==> src/rtl/mac_pkg.sv <==
// Shared definitions for the multiply-accumulate path: the product width
// fixed by the 4x4 array multiplier and the accumulator FSM state encoding.
package mac_pkg;

    // Width of the unsigned product coming out of the 4x4 multiplier.
    localparam int PROD_W = 8;

    // ACC: collecting products of the current frame.
    // HOLD: a finished frame result is waiting to be accepted downstream.
    typedef enum logic {
        ACC  = 1'b0,
        HOLD = 1'b1
    } state_t;

endpackage

==> src/rtl/acc_sat_add.sv <==
// Saturating accumulate step: adds a zero-extended product to the running
// sum and clamps to all-ones once the sum has overflowed. The overflow flag
// is sticky, so a frame that saturated once stays saturated.
module acc_sat_add #(
    parameter int PROD_W = mac_pkg::PROD_W,
    parameter int ACC_W  = 12
) (
    input  logic [ACC_W-1:0]  acc,
    input  logic [PROD_W-1:0] prod,
    input  logic              ovf_in,
    output logic [ACC_W-1:0]  sat,
    output logic              ovf_out
);

    // One extra bit on top of the accumulator width captures the carry-out.
    logic [ACC_W:0] nsum;

    assign nsum    = {1'b0, acc} + {{(ACC_W + 1 - PROD_W){1'b0}}, prod};
    assign ovf_out = nsum[ACC_W] | ovf_in;
    assign sat     = ovf_out ? {ACC_W{1'b1}} : nsum[ACC_W-1:0];

endmodule

==> src/rtl/product_accumulator.sv <==
// Sums consecutive multiplier products into one frame result. A frame ends
// on a beat flagged last or when MAX_TERMS products have been taken. The
// result is held in output registers until the consumer accepts it; while
// it is held, the product input is back-pressured.
module product_accumulator #(
    parameter int PROD_W    = mac_pkg::PROD_W,
    parameter int ACC_W     = 12,
    parameter int MAX_TERMS = 16,
    parameter int CNT_W     = $clog2(MAX_TERMS + 1)
) (
    input  logic              clk,
    input  logic              rst_n,
    input  logic [PROD_W-1:0] prod_i,
    input  logic              prod_valid_i,
    input  logic              prod_last_i,
    output logic              prod_ready_o,
    output logic [ACC_W-1:0]  sum_o,
    output logic [CNT_W-1:0]  cnt_o,
    output logic              ovf_o,
    output logic              sum_valid_o,
    input  logic              sum_ready_i
);

    import mac_pkg::*;

    state_t            state_reg;
    logic [ACC_W-1:0]  acc_reg;
    logic [CNT_W-1:0]  count_reg;
    logic              ovf_reg;

    logic [ACC_W-1:0]  sat_next;
    logic              ovf_next;
    logic [CNT_W-1:0]  count_next;
    logic              beat;
    logic              frame_close;

    // Saturating adder for the running sum.
    acc_sat_add #(
        .PROD_W (PROD_W),
        .ACC_W  (ACC_W)
    ) u_acc_sat_add (
        .acc     (acc_reg),
        .prod    (prod_i),
        .ovf_in  (ovf_reg),
        .sat     (sat_next),
        .ovf_out (ovf_next)
    );

    // Upstream may only push while collecting; HOLD back-pressures it.
    assign prod_ready_o = (state_reg == ACC);
    assign beat         = prod_valid_i & prod_ready_o;
    assign count_next   = count_reg + CNT_W'(1);
    // A frame closes on an explicit last flag or when the term limit is hit;
    // count_reg never itself reaches MAX_TERMS, so the counter cannot wrap.
    assign frame_close  = prod_last_i | (count_next == CNT_W'(MAX_TERMS));

    // Frame FSM: accumulate beats, latch the result on close, hold it until accepted.
    always_ff @(posedge clk) begin
        if (!rst_n) begin
            state_reg   <= ACC;
            acc_reg     <= '0;
            count_reg   <= '0;
            ovf_reg     <= 1'b0;
            sum_o       <= '0;
            cnt_o       <= '0;
            ovf_o       <= 1'b0;
            sum_valid_o <= 1'b0;
        end else begin
            case (state_reg)
                ACC: begin
                    if (beat) begin
                        if (frame_close) begin
                            sum_o       <= sat_next;
                            cnt_o       <= count_next;
                            ovf_o       <= ovf_next;
                            sum_valid_o <= 1'b1;
                            acc_reg     <= '0;
                            count_reg   <= '0;
                            ovf_reg     <= 1'b0;
                            state_reg   <= HOLD;
                        end else begin
                            acc_reg     <= sat_next;
                            count_reg   <= count_next;
                            ovf_reg     <= ovf_next;
                        end
                    end
                end
                HOLD: begin
                    if (sum_ready_i) begin
                        sum_valid_o <= 1'b0;
                        state_reg   <= ACC;
                    end
                end
                default: begin
                    state_reg <= ACC;
                end
            endcase
        end
    end

endmodule

==> config.mk <==
export PLATFORM = ihp-sg13g2
export DESIGN_NAME = product_accumulator
export DESIGN_NICKNAME = d
export VERILOG_FILES = /design/src/rtl/mac_pkg.sv /design/src/rtl/acc_sat_add.sv /design/src/rtl/product_accumulator.sv
export SDC_FILE = /design/constraint.sdc
export NUM_CORES = 1
export LEC_CHECK = 0
export CAP_MARGIN = 25
export CORE_MARGIN = 24
export CORE_UTILIZATION = 50
export CTS_BUF_LIST = sg13g2_buf_8
export DETAILED_ROUTE_END_ITERATION = 12
export DONT_BUFFER_PORTS = 1
export GPL_ROUTABILITY_DRIVEN = 0
export PLACE_DENSITY = 0.67
export SYNTH_ARGS = -nofsm -noshare
export SYNTH_HDL_FRONTEND = slang
export SYNTH_HIERARCHICAL = 1
export SYNTH_SLANG_ARGS = --single-unit
==> constraint.sdc <==
create_clock -name clk -period 3.6 [get_ports clk]
set_input_delay 0.36 -clock clk [delete_from_list [all_inputs] [get_ports clk]]
set_output_delay 0.36 -clock clk [all_outputs]
set_load 0.005 [all_outputs]
==> results of run 1 <==
## metal layers
metal | GRT usage (%) | vias up
Metal2 | 14.7 | 880
Metal5 | 0 | -
Metal3 | 8.00 | 33
Metal4 | 0 | 0
Metal1 | - | 1068
## final timing paths
| path | from | endpoint | slack, ns | depth (start not counted) |
|---|---|---|---|---|
| worst max-delay path | count_reg[0] | acc_reg[10] | 1.98 | 8 |
| worst max register to register | count_reg[0] | acc_reg[10] | 1.98 | 8 |
| worst min-delay path | rst_n | cnt_o[3] | 0.28 | 1 |
| worst min register to register | acc_reg[8] | acc_reg[8] | 0.31 | 2 |
## cells by family (layout without fill, tap and decap cells)
kind of cell,after synthesis,count (layout),synth area share [%]
flops,38,38,45.7
buf+inv,31,49,5.48
compound gates,81,81,19.2
mux,3,3,1.34
simple gates,106,106,22.8
other cells,1,38,0.178
xor+xnor,15,15,5.35
## report_power, final
part           total (W)  internal (W)  switching, W
clock network   0.000296      0.000185      0.000111
registers       0.000600      0.000591    0.00000921
logic          0.0000754     0.0000263     0.0000490
total           0.000971      0.000802      0.000169
## layout make-up
| type | count | area (um2) |
|---|---|---|
| fillers | 441 | 3260 |
| multi-input cells | 205 | 1980 |
| flip-flops and latches | 38 | 1860 |
| tie cells | 38 | 276 |
| clock buffers | 9 | 212 |
| repair buffers | 24 | 174 |
| inverters | 14 | 76.2 |
| clock inverters | 2 | 10.9 |
## layout by cell type (no fill, tap or decap), types with 4 or more instances in the layout
| cell type | instances |
|---|---|
| sg13g2_tiehi | 38 |
| sg13g2_a21o_1 | 6 |
| sg13g2_nor3_1 | 12 |
| sg13g2_inv_1 | 16 |
| sg13g2_o21ai_1 | 25 |
| sg13g2_buf_8 | 9 |
| sg13g2_a22oi_1 | 4 |
| sg13g2_nor2_1 | 9 |
| sg13g2_nand3_1 | 41 |
| sg13g2_nand2_1 | 27 |
| sg13g2_dfrbpq_1 | 38 |
| sg13g2_xor2_1 | 4 |
| sg13g2_a21oi_1 | 43 |
| sg13g2_xnor2_1 | 11 |
| sg13g2_buf_1 | 24 |
## critical path: cells and delay by family (launching register included)
kind | cells | cell delay (ns)
AOI/OAI and AO/OA | 2 | 0.22
buffers and inverters | 4 | 0.79
DFF | 1 | 0.24
and+or+nand+nor | 2 | 0.24
## metrics by stage
step,power [W],cells,hold slack (ns)
finish,0.000971,330,0.280
floorplan,0.000661,312,0.273
detailed placement,0.000680,319,0.300
CTS,0.000978,330,0.272
global placement,0.000679,319,0.289
global route,0.00101,330,0.263
==> results.md, run 1 <==
* Outcome: finished, final reports clean
* Global route total overflow at 0
* Max frequency at 616 MHz
* Drt via density at 6.00
* Max-Cap Viols at 0
* Area overhead of the layout relative to synthesis at 12.7%
* Crit path arrival time at 1.66 ns
* Synth cell count leaders: sg13g2_a21oi_1 (43), sg13g2_nand3_1 (41), sg13g2_dfrbpq_1 (38), sg13g2_nand2_1 (27), sg13g2_o21ai_1 (25)
* # clock sinks at 38
* Cell repeated most along the worst path: sg13g2_buf_1
* Dpl hpwl at a little under 6000 um
* Metal2 wire length at 4280 um
* Finish-stage setup viols at 0
* Final setup margin at 1.98 ns
* Post-Synthesis Cell Area at between 0.004 and 0.005 mm2
* Count of inserted antenna diode cells at 0
* Vias at around 2,000
* CTS H-Tree Depth at 3
* Synth top area cells: sg13g2_dfrbpq_1 (46%), sg13g2_a21oi_1 (9.6%), sg13g2_nand3_1 (9.1%)
* Nets at roughly 340
* Clock tree from TritonCTS: done
* Launching element type of the critical path: register
* Placement Cell Area at around 0.0044 mm2
* Post-synthesis register bit count at 38
* Number of remaining DRC errors at 0
* Number of top-level pins at 33
* Root buf cell: sg13g2_buf_8
* Insertion delay to the later sink of the worst-skew pair at between 0.15 and 0.2 ns
* Average routed wire per standard cell at approximately 23 um
* Non-Filler Cell Area, Final at ~0.0046 mm2
* Cell at the slowest stage of the critical path: sg13g2_dfrbpq_1
* Final Util at between 50% and 60%
* Initial cell density of the core at between 50% and 60%
* Final period utilization at between 40% and 50%
* Buffer depth of the longest clock path at 2
* Total Wirelength at 7450 um
* Fraction of post-synthesis cell area in the top cell type by area at between 40% and 50%
* Highest layer used for signal routing: Metal4
* Cell variety after synth at 28
* Worst endpoint required time at roughly 3.6 ns
* Max-slew violation total from the final report at 0
* Total setup buffers inserted after CTS at 0
* Yosys warns at 4
* Final Hold Vio Count at 0
* Final TNS setup at 0 ns
* Wire length of the first global-routing pass at around 12,000 um
* Port bufs at 0
* Total track usage at approximately 5.5%
* WS Path Type: register to register
* Worst Max-Slew Pin Slew at between 0.2 and 0.3 ns
* Core region area at 0.00785 mm2
* CTS buffer count at 9
* CP endpoint kind: register
* Chip Height at ~140 um
* Sequential area share after synthesis at ~46%
* Num rows at 23
* Pwr dens at 212 mW/mm2
* Number of max-fanout violations in the final report at 0
* Starting DRT DRC Count at 102
* Post-Syn Area per Cell at around 15 um2
* Number of tapcells at 0
* Highest net fanout along the worst path at 8
* CTS clk-pin slew, worst paths at about 0.030 ns
* Setup repair after global routing missed its margin: no
* Worst stage delay on the critical path at between 0.2 and 0.25 ns
* Cell breakdown of the critical path: and4_1 > a21oi_1 > buf_1 > buf_1 > buf_1 > buf_1 > nand3_1 > a21oi_1
* Largest area contributor in the netlist: sg13g2_dfrbpq_1
* Number of buffers inserted by hold repair at cts at 0
* Count of cells resized by post-cts repair at 0
* Total length of routed Metal3 wires at between 3000 and 4000 um
* Post-layout min period at roughly 1.6 ns
* Final antenna-violating net count at 0
* Share of layout cells above drive strength 1 at ~3.6%
* Number of antenna violations at the first check in global routing at 0
* Minimum setup slack after placement at a little under 2 ns
* Classification of the worst-slack hold path: input pin to register
* Mapped Cells at 275
* Metal4 wirelength from detailed routing at roughly 170 um
* Leak at 220 nW
* Number of detailed-routing iterations run before antenna repair at 4
* Clock Skew at roughly 0.0045 ns
* Primary FF master, synth: sg13g2_dfrbpq_1
* Worst VDD drop at 7.90 mV
* Relative slew margins at roughly nine tenths
* Most repeated cell in the gate-level netlist after synthesis: sg13g2_a21oi_1
* Maximum number of pins on one net before global-route repair at 9
* Number of global-route vias before repair at between 1,500 and 2,000
* Die Wd at about 140 um
* Die Area at 0.0191 mm2
Note: power is estimated with default switching activity, not from simulation.
==> run 2, diff against run 1 <==
==> constraint.sdc (replaced) <==
create_clock -name clk -period 1.6 [get_ports clk]
set_input_delay 0.16 -clock clk [delete_from_list [all_inputs] [get_ports clk]]
set_output_delay 0.16 -clock clk [all_outputs]
set_load 0.005 [all_outputs]
==> results.md, run 2 (synthesized netlist as in run 1, its figures left out) <==
* Area of combinational cells with multiple inputs at 0.00199 mm2
* Number of max-fanout violations in the final report at 0
* Wire length of the first global-routing pass at 12,200 um
* Die Area at about 0.019 mm2
* Number of tapcells at 0
* Leak at about 220 nW
* Worst stage delay on the critical path at 0.22 ns
* Root buf cell: sg13g2_buf_8
* Setup repair after global routing missed its margin: no
* Worst Max-Slew Pin Slew at roughly 0.24 ns
* Total track usage at approximately 5.6%
* Drt via density at about 6.0
* Final period utilization at about 93%
* Number of cells in the design after placement at around 320
* CTS H-Tree Depth at 3
* Core region area at ~0.0078 mm2
* Outcome: finished, final reports clean
* Global route total overflow at 0
* Crit path arrival time at 1.53 ns
* Port bufs at 0
* Most common cell after layout, fill and taps aside: sg13g2_a21oi_1
* Buffer depth of the longest clock path at 2
* Share of layout cells above drive strength 1 at ~5%
* Number of antenna violations at the first check in global routing at 0
* CTS buffer count at 9
* Average routed wire per standard cell at 23.1 um
* Max frequency at 670 MHz
* Highest net fanout along the worst path at 6
* Maximum number of pins on one net before global-route repair at 9
* Area occupied by registers at about 0.0019 mm2
* Cell breakdown of the critical path: xnor2_1 > nor3_2 > nand3_1 > a21oi_2 > buf_1 > nand2_2 > mux2_1 > nand3_1 > a21oi_1
* Relative slew margins at between 90% and 100%
* Worst-case register-to-register setup slack at between 0.1 and 0.15 ns
* # clock sinks at 38
* Pwr dens at approximately 470 mW/mm2
* Worst VDD drop at approximately 3.1 mV
* Layout Cells excl Fill at between 300 and 400
* Chip Height at around 140 um
* Number of remaining DRC errors at 0
* Cell at the slowest stage of the critical path: sg13g2_dfrbpq_1
* Max-Cap Viols at 0
* Post-layout min period at 1.49 ns
* Number of detailed-routing iterations run before antenna repair at 4
* CTS clk-pin slew, worst paths at about 0.03 ns
* Number of top-level pins at 33
* Worst endpoint required time at 1.64 ns
* WS Path Type: register to register
* Filler Cell Count at around 450
* Count of inserted antenna diode cells at 0
* Num rows at 23
* Hold slack final at around 0.084 ns
* Starting DRT DRC Count at about 110
* Cell repeated most along the worst path: sg13g2_nand3_1
* Clock tree from TritonCTS: done
* Die Wd at between 100 and 150 um
* Final antenna-violating net count at 0
* CP endpoint kind: register
* Number of global-route vias before repair at 2,001
* Initial cell density of the core at between 50% and 60%
* Insertion delay to the later sink of the worst-skew pair at roughly 0.17 ns
* Commonest non-fill, non-tap cells in the layout: sg13g2_a21oi_1 (43), sg13g2_nand3_1 (41), sg13g2_dfrbpq_1 (38), sg13g2_tiehi (38), sg13g2_buf_1 (28)
* Clock Skew at 0.00263 ns
* Classification of the worst-slack hold path: input pin to register
* Dpl hpwl at about 6000 um
* Final TNS setup at 0 ns
* Total Wirelength at around 8000 um
* Nets at between 300 and 400
* Launching element type of the critical path: register
* Vias at slightly above 2,000
* Finish-stage setup viols at 0
* Area overhead of the layout relative to synthesis at 14.5%
* Max-slew violation total from the final report at 0
* Final Hold Vio Count at 0
[run 2: cell count changes in the layout (fill, tap and decap cells not counted), sizes merged]
| cell | change |
|---|---|
| buf | +7 |
[run 2: worst max-delay path, delay by kind of cell, from the launching register on]
family | cells | cell delay, ns
and+or+nand+nor | 4 | 0.46
AOI/OAI and AO/OA | 2 | 0.23
DFF | 1 | 0.22
xor gates and xnor gates | 1 | 0.17
muxes | 1 | 0.15
buffers and inverters | 1 | 0.12
[run 2: path summary, 6_finish.rpt]
| kind | from | endpoint | cells past startpoint |
|---|---|---|---|
| worst max-delay path | acc_reg[5] | acc_reg[10] | 9 |
| worst min-delay path | rst_n | cnt_o[3] | 1 |
| worst max register to register | acc_reg[5] | acc_reg[10] | 9 |
| worst min register to register | acc_reg[8] | acc_reg[8] | 2 |
[run 2: area by class of cell]
| cell class | count | area share (%) |
|---|---|---|
| timing repair buffer | 31 | 4.94 |
| tie | 38 | 5.92 |
| clock buffer | 9 | 4.55 |
| sequential | 38 | 39.9 |
| multi-input combinational | 205 | 42.8 |
| clock inverter | 2 | 0.234 |
| inverter | 14 | 1.63 |
[run 2: stage by stage]
step	cell area, um2	worst slack (ns)	power (W)	utilization (%)
3_3_place_gp	4400	0.146	0.00153	56.1
3_5_place_dp	4400	0.0746	0.00153	56.1
2_1_floorplan	4340	0.329	0.00149	-
5_1_grt	4660	0.000680	0.00228	59.4
6_report	4660	0.107	0.00220	59.4
4_1_cts	4620	0.0640	0.00221	58.9
[run 2: where the power goes]
group          internal (W)  total (W)  switching [W]
registers           0.00133    0.00135      0.0000215
logic             0.0000628   0.000178       0.000116
clock network      0.000416   0.000668       0.000252
total               0.00181    0.00220       0.000389
[run 2: layer usage]
metal,track usage [%],up-vias,routed length (um)
Metal5,0,-,0
Metal4,0.0958,0,203
Metal3,8.62,33,3200
Metal2,14.6,911,4370
Metal1,-,1080,-
[run 2: what timing repair did]
item / 4_1_cts / 5_1_grt
gates resized for setup: 0 / 2
setup buffers: 0 / 3
hold buffers: 0 / 0
endpoints found under the setup margin: 0 / 11
==> run 3, diff against run 2 <==
--- a/config.mk
+++ b/config.mk
@@ -7,12 +7,12 @@
 export LEC_CHECK = 0
 export CAP_MARGIN = 25
 export CORE_MARGIN = 24
-export CORE_UTILIZATION = 50
+export CORE_UTILIZATION = 63
 export CTS_BUF_LIST = sg13g2_buf_8
 export DETAILED_ROUTE_END_ITERATION = 12
 export DONT_BUFFER_PORTS = 1
 export GPL_ROUTABILITY_DRIVEN = 0
-export PLACE_DENSITY = 0.67
+export PLACE_DENSITY = 0.82
 export SYNTH_ARGS = -nofsm -noshare
 export SYNTH_HDL_FRONTEND = slang
 export SYNTH_HIERARCHICAL = 1
==> results.md, run 3 (synthesized netlist as in run 1, its figures left out) <==
* Port bufs at 0
* Final setup margin at ~0.12 ns
* Number of tapcells at 0
* Minimum setup slack after placement at 0.129 ns
* # clock sinks at 38
* Vias at 2,097
* Worst Path Buf+Inv at 1
* Maximum number of pins on one net before global-route repair at 9
* Final Power at 0.00219 W
* Outcome: finished, final reports clean
* Commonest non-fill, non-tap cells in the layout: sg13g2_a21oi_1 (43), sg13g2_nand3_1 (41), sg13g2_dfrbpq_1 (38), sg13g2_tiehi (38), sg13g2_nand2_1 (27)
* Total length of routed Metal3 wires at just over 3000 um
* WS Path Type: register to register
* CTS buffer count at 9
* Kind of cell adding the most delay to the critical path: simple AND/OR/NAND/NOR gates
* Pwr dens at between 400 and 500 mW/mm2
* Worst VDD drop at 4.97 mV
* Share of layout cells above drive strength 1 at a little under 5%
* CTS H-Tree Depth at 3
* Starting DRT DRC Count at 101
* Nets at 346
* Most common cell after layout, fill and taps aside: sg13g2_a21oi_1
* Cell at the slowest stage of the critical path: sg13g2_dfrbpq_1
* Final period utilization at 92.7%
* Clock Skew at roughly 0.0034 ns
* Post-layout min period at around 1.5 ns
* Final Util at approximately 77%
* Max-slew violation total from the final report at 0
* Max-Cap Viols at 0
* Area of combinational cells with multiple inputs at around 0.002 mm2
* Die Wd at about 130 um
* Core region area at 0.00606 mm2
* Wire length of the first global-routing pass at ~13,000 um
* Count of inserted antenna diode cells at 0
* Average routed wire per standard cell at between 20 and 25 um
* Drt via density at 6.30
* Finish-stage setup viols at 0
* Insertion delay to the later sink of the worst-skew pair at 0.17 ns
* Total track usage at under 10%
* Dpl hpwl at 5940 um
* Global route total overflow at 0
* Max frequency at 674 MHz
* Leak at 109 nW
* Number of antenna violations at the first check in global routing at 0
* Die Area at ~0.016 mm2
* CP endpoint kind: register
* Highest net fanout along the worst path at 6
* Worst Max-Slew Pin Slew at about 0.35 ns
* Initial cell density of the core at ~67%
* Clock tree from TritonCTS: done
* Classification of the worst-slack hold path: input pin to register
* Final antenna-violating net count at 0
* Number of global-route vias before repair at 2,121
* Filler Cell Count at approximately 280
* Relative slew margins at roughly 86%
* Cell breakdown of the critical path: xnor2_1 > nor3_2 > nand3_1 > a21oi_2 > a21oi_2 > buf_1 > nand2_1 > nand3_1 > a21oi_1
* Launching element type of the critical path: register
* Worst stage delay on the critical path at about 0.24 ns
* Number of remaining DRC errors at 0
* Total Wirelength at slightly below 8000 um
* Buffer depth of the longest clock path at 2
* Root buf cell: sg13g2_buf_8
* Num rows at 20
* Area overhead of the layout relative to synthesis at 13.9%
* Number of top-level pins at 33
* Number of max-fanout violations in the final report at 0
* Number of detailed-routing iterations run before antenna repair at 4
* Metal4 wirelength from detailed routing at around 330 um
* Area occupied by registers at roughly 0.0019 mm2
* Final Hold Vio Count at 0
* Chip Height at 128 um
* Crit path arrival time at between 1.5 and 2 ns
* Worst endpoint required time at roughly 1.6 ns
* Metal2 wire length at 4360 um
* CTS clk-pin slew, worst paths at around 0.030 ns
==> run 3: cell type report <==
type | count | share of cell area, %
clock inverter | 2 | 0.235
tie | 38 | 5.94
sequential | 38 | 40.1
multi-input combinational | 205 | 42.8
timing repair buffer | 27 | 4.65
inverter | 14 | 1.64
clock buffer | 9 | 4.58
==> run 3: power by group <==
part | switching, W | internal (W)
logic | 0.000116 | 0.0000632
registers | 0.0000210 | 0.00133
clock network | 0.000245 | 0.000416
==> run 3: metal layers <==
metal	global-route usage, %	part of all wire (%)	up-vias
Metal4	0.115	4.2	0
Metal3	9.80	40	65
Metal2	18.4	56	959
Metal1	-	-	1073
Metal5	0	0	-
==> run 3: final timing paths <==
check              from          to  slack [ns]  cells past startpoint
max          acc_reg[3]  acc_reg[4]        0.12                      9
min               rst_n    cnt_o[3]        0.08                      1
max reg2reg  acc_reg[3]  acc_reg[4]        0.12                      9
min reg2reg    cnt_o[0]    cnt_o[0]        0.31                      2
==> run 3: metrics by stage <==
step                      hold slack [ns]  TNS, ns  instance area (um2)  std cells
after detailed placement            0.255        0                 4410        322
after global placement              0.253        0                 4410        322
after floorplan                     0.250        0                 4340        312
after global routing               0.0690  -0.0630                 4640        333
after CTS                          0.0742        0                 4630        333
final                              0.0836        0                 4640        333
==> run 3: timing repair <==
action / CTS / global route
gates resized for setup: 0 / 1
hold endpoints to repair: 0 / 0
hold buffers: 0 / 0
setup buffers: 0 / 0
endpoints found under the setup margin: 0 / 8
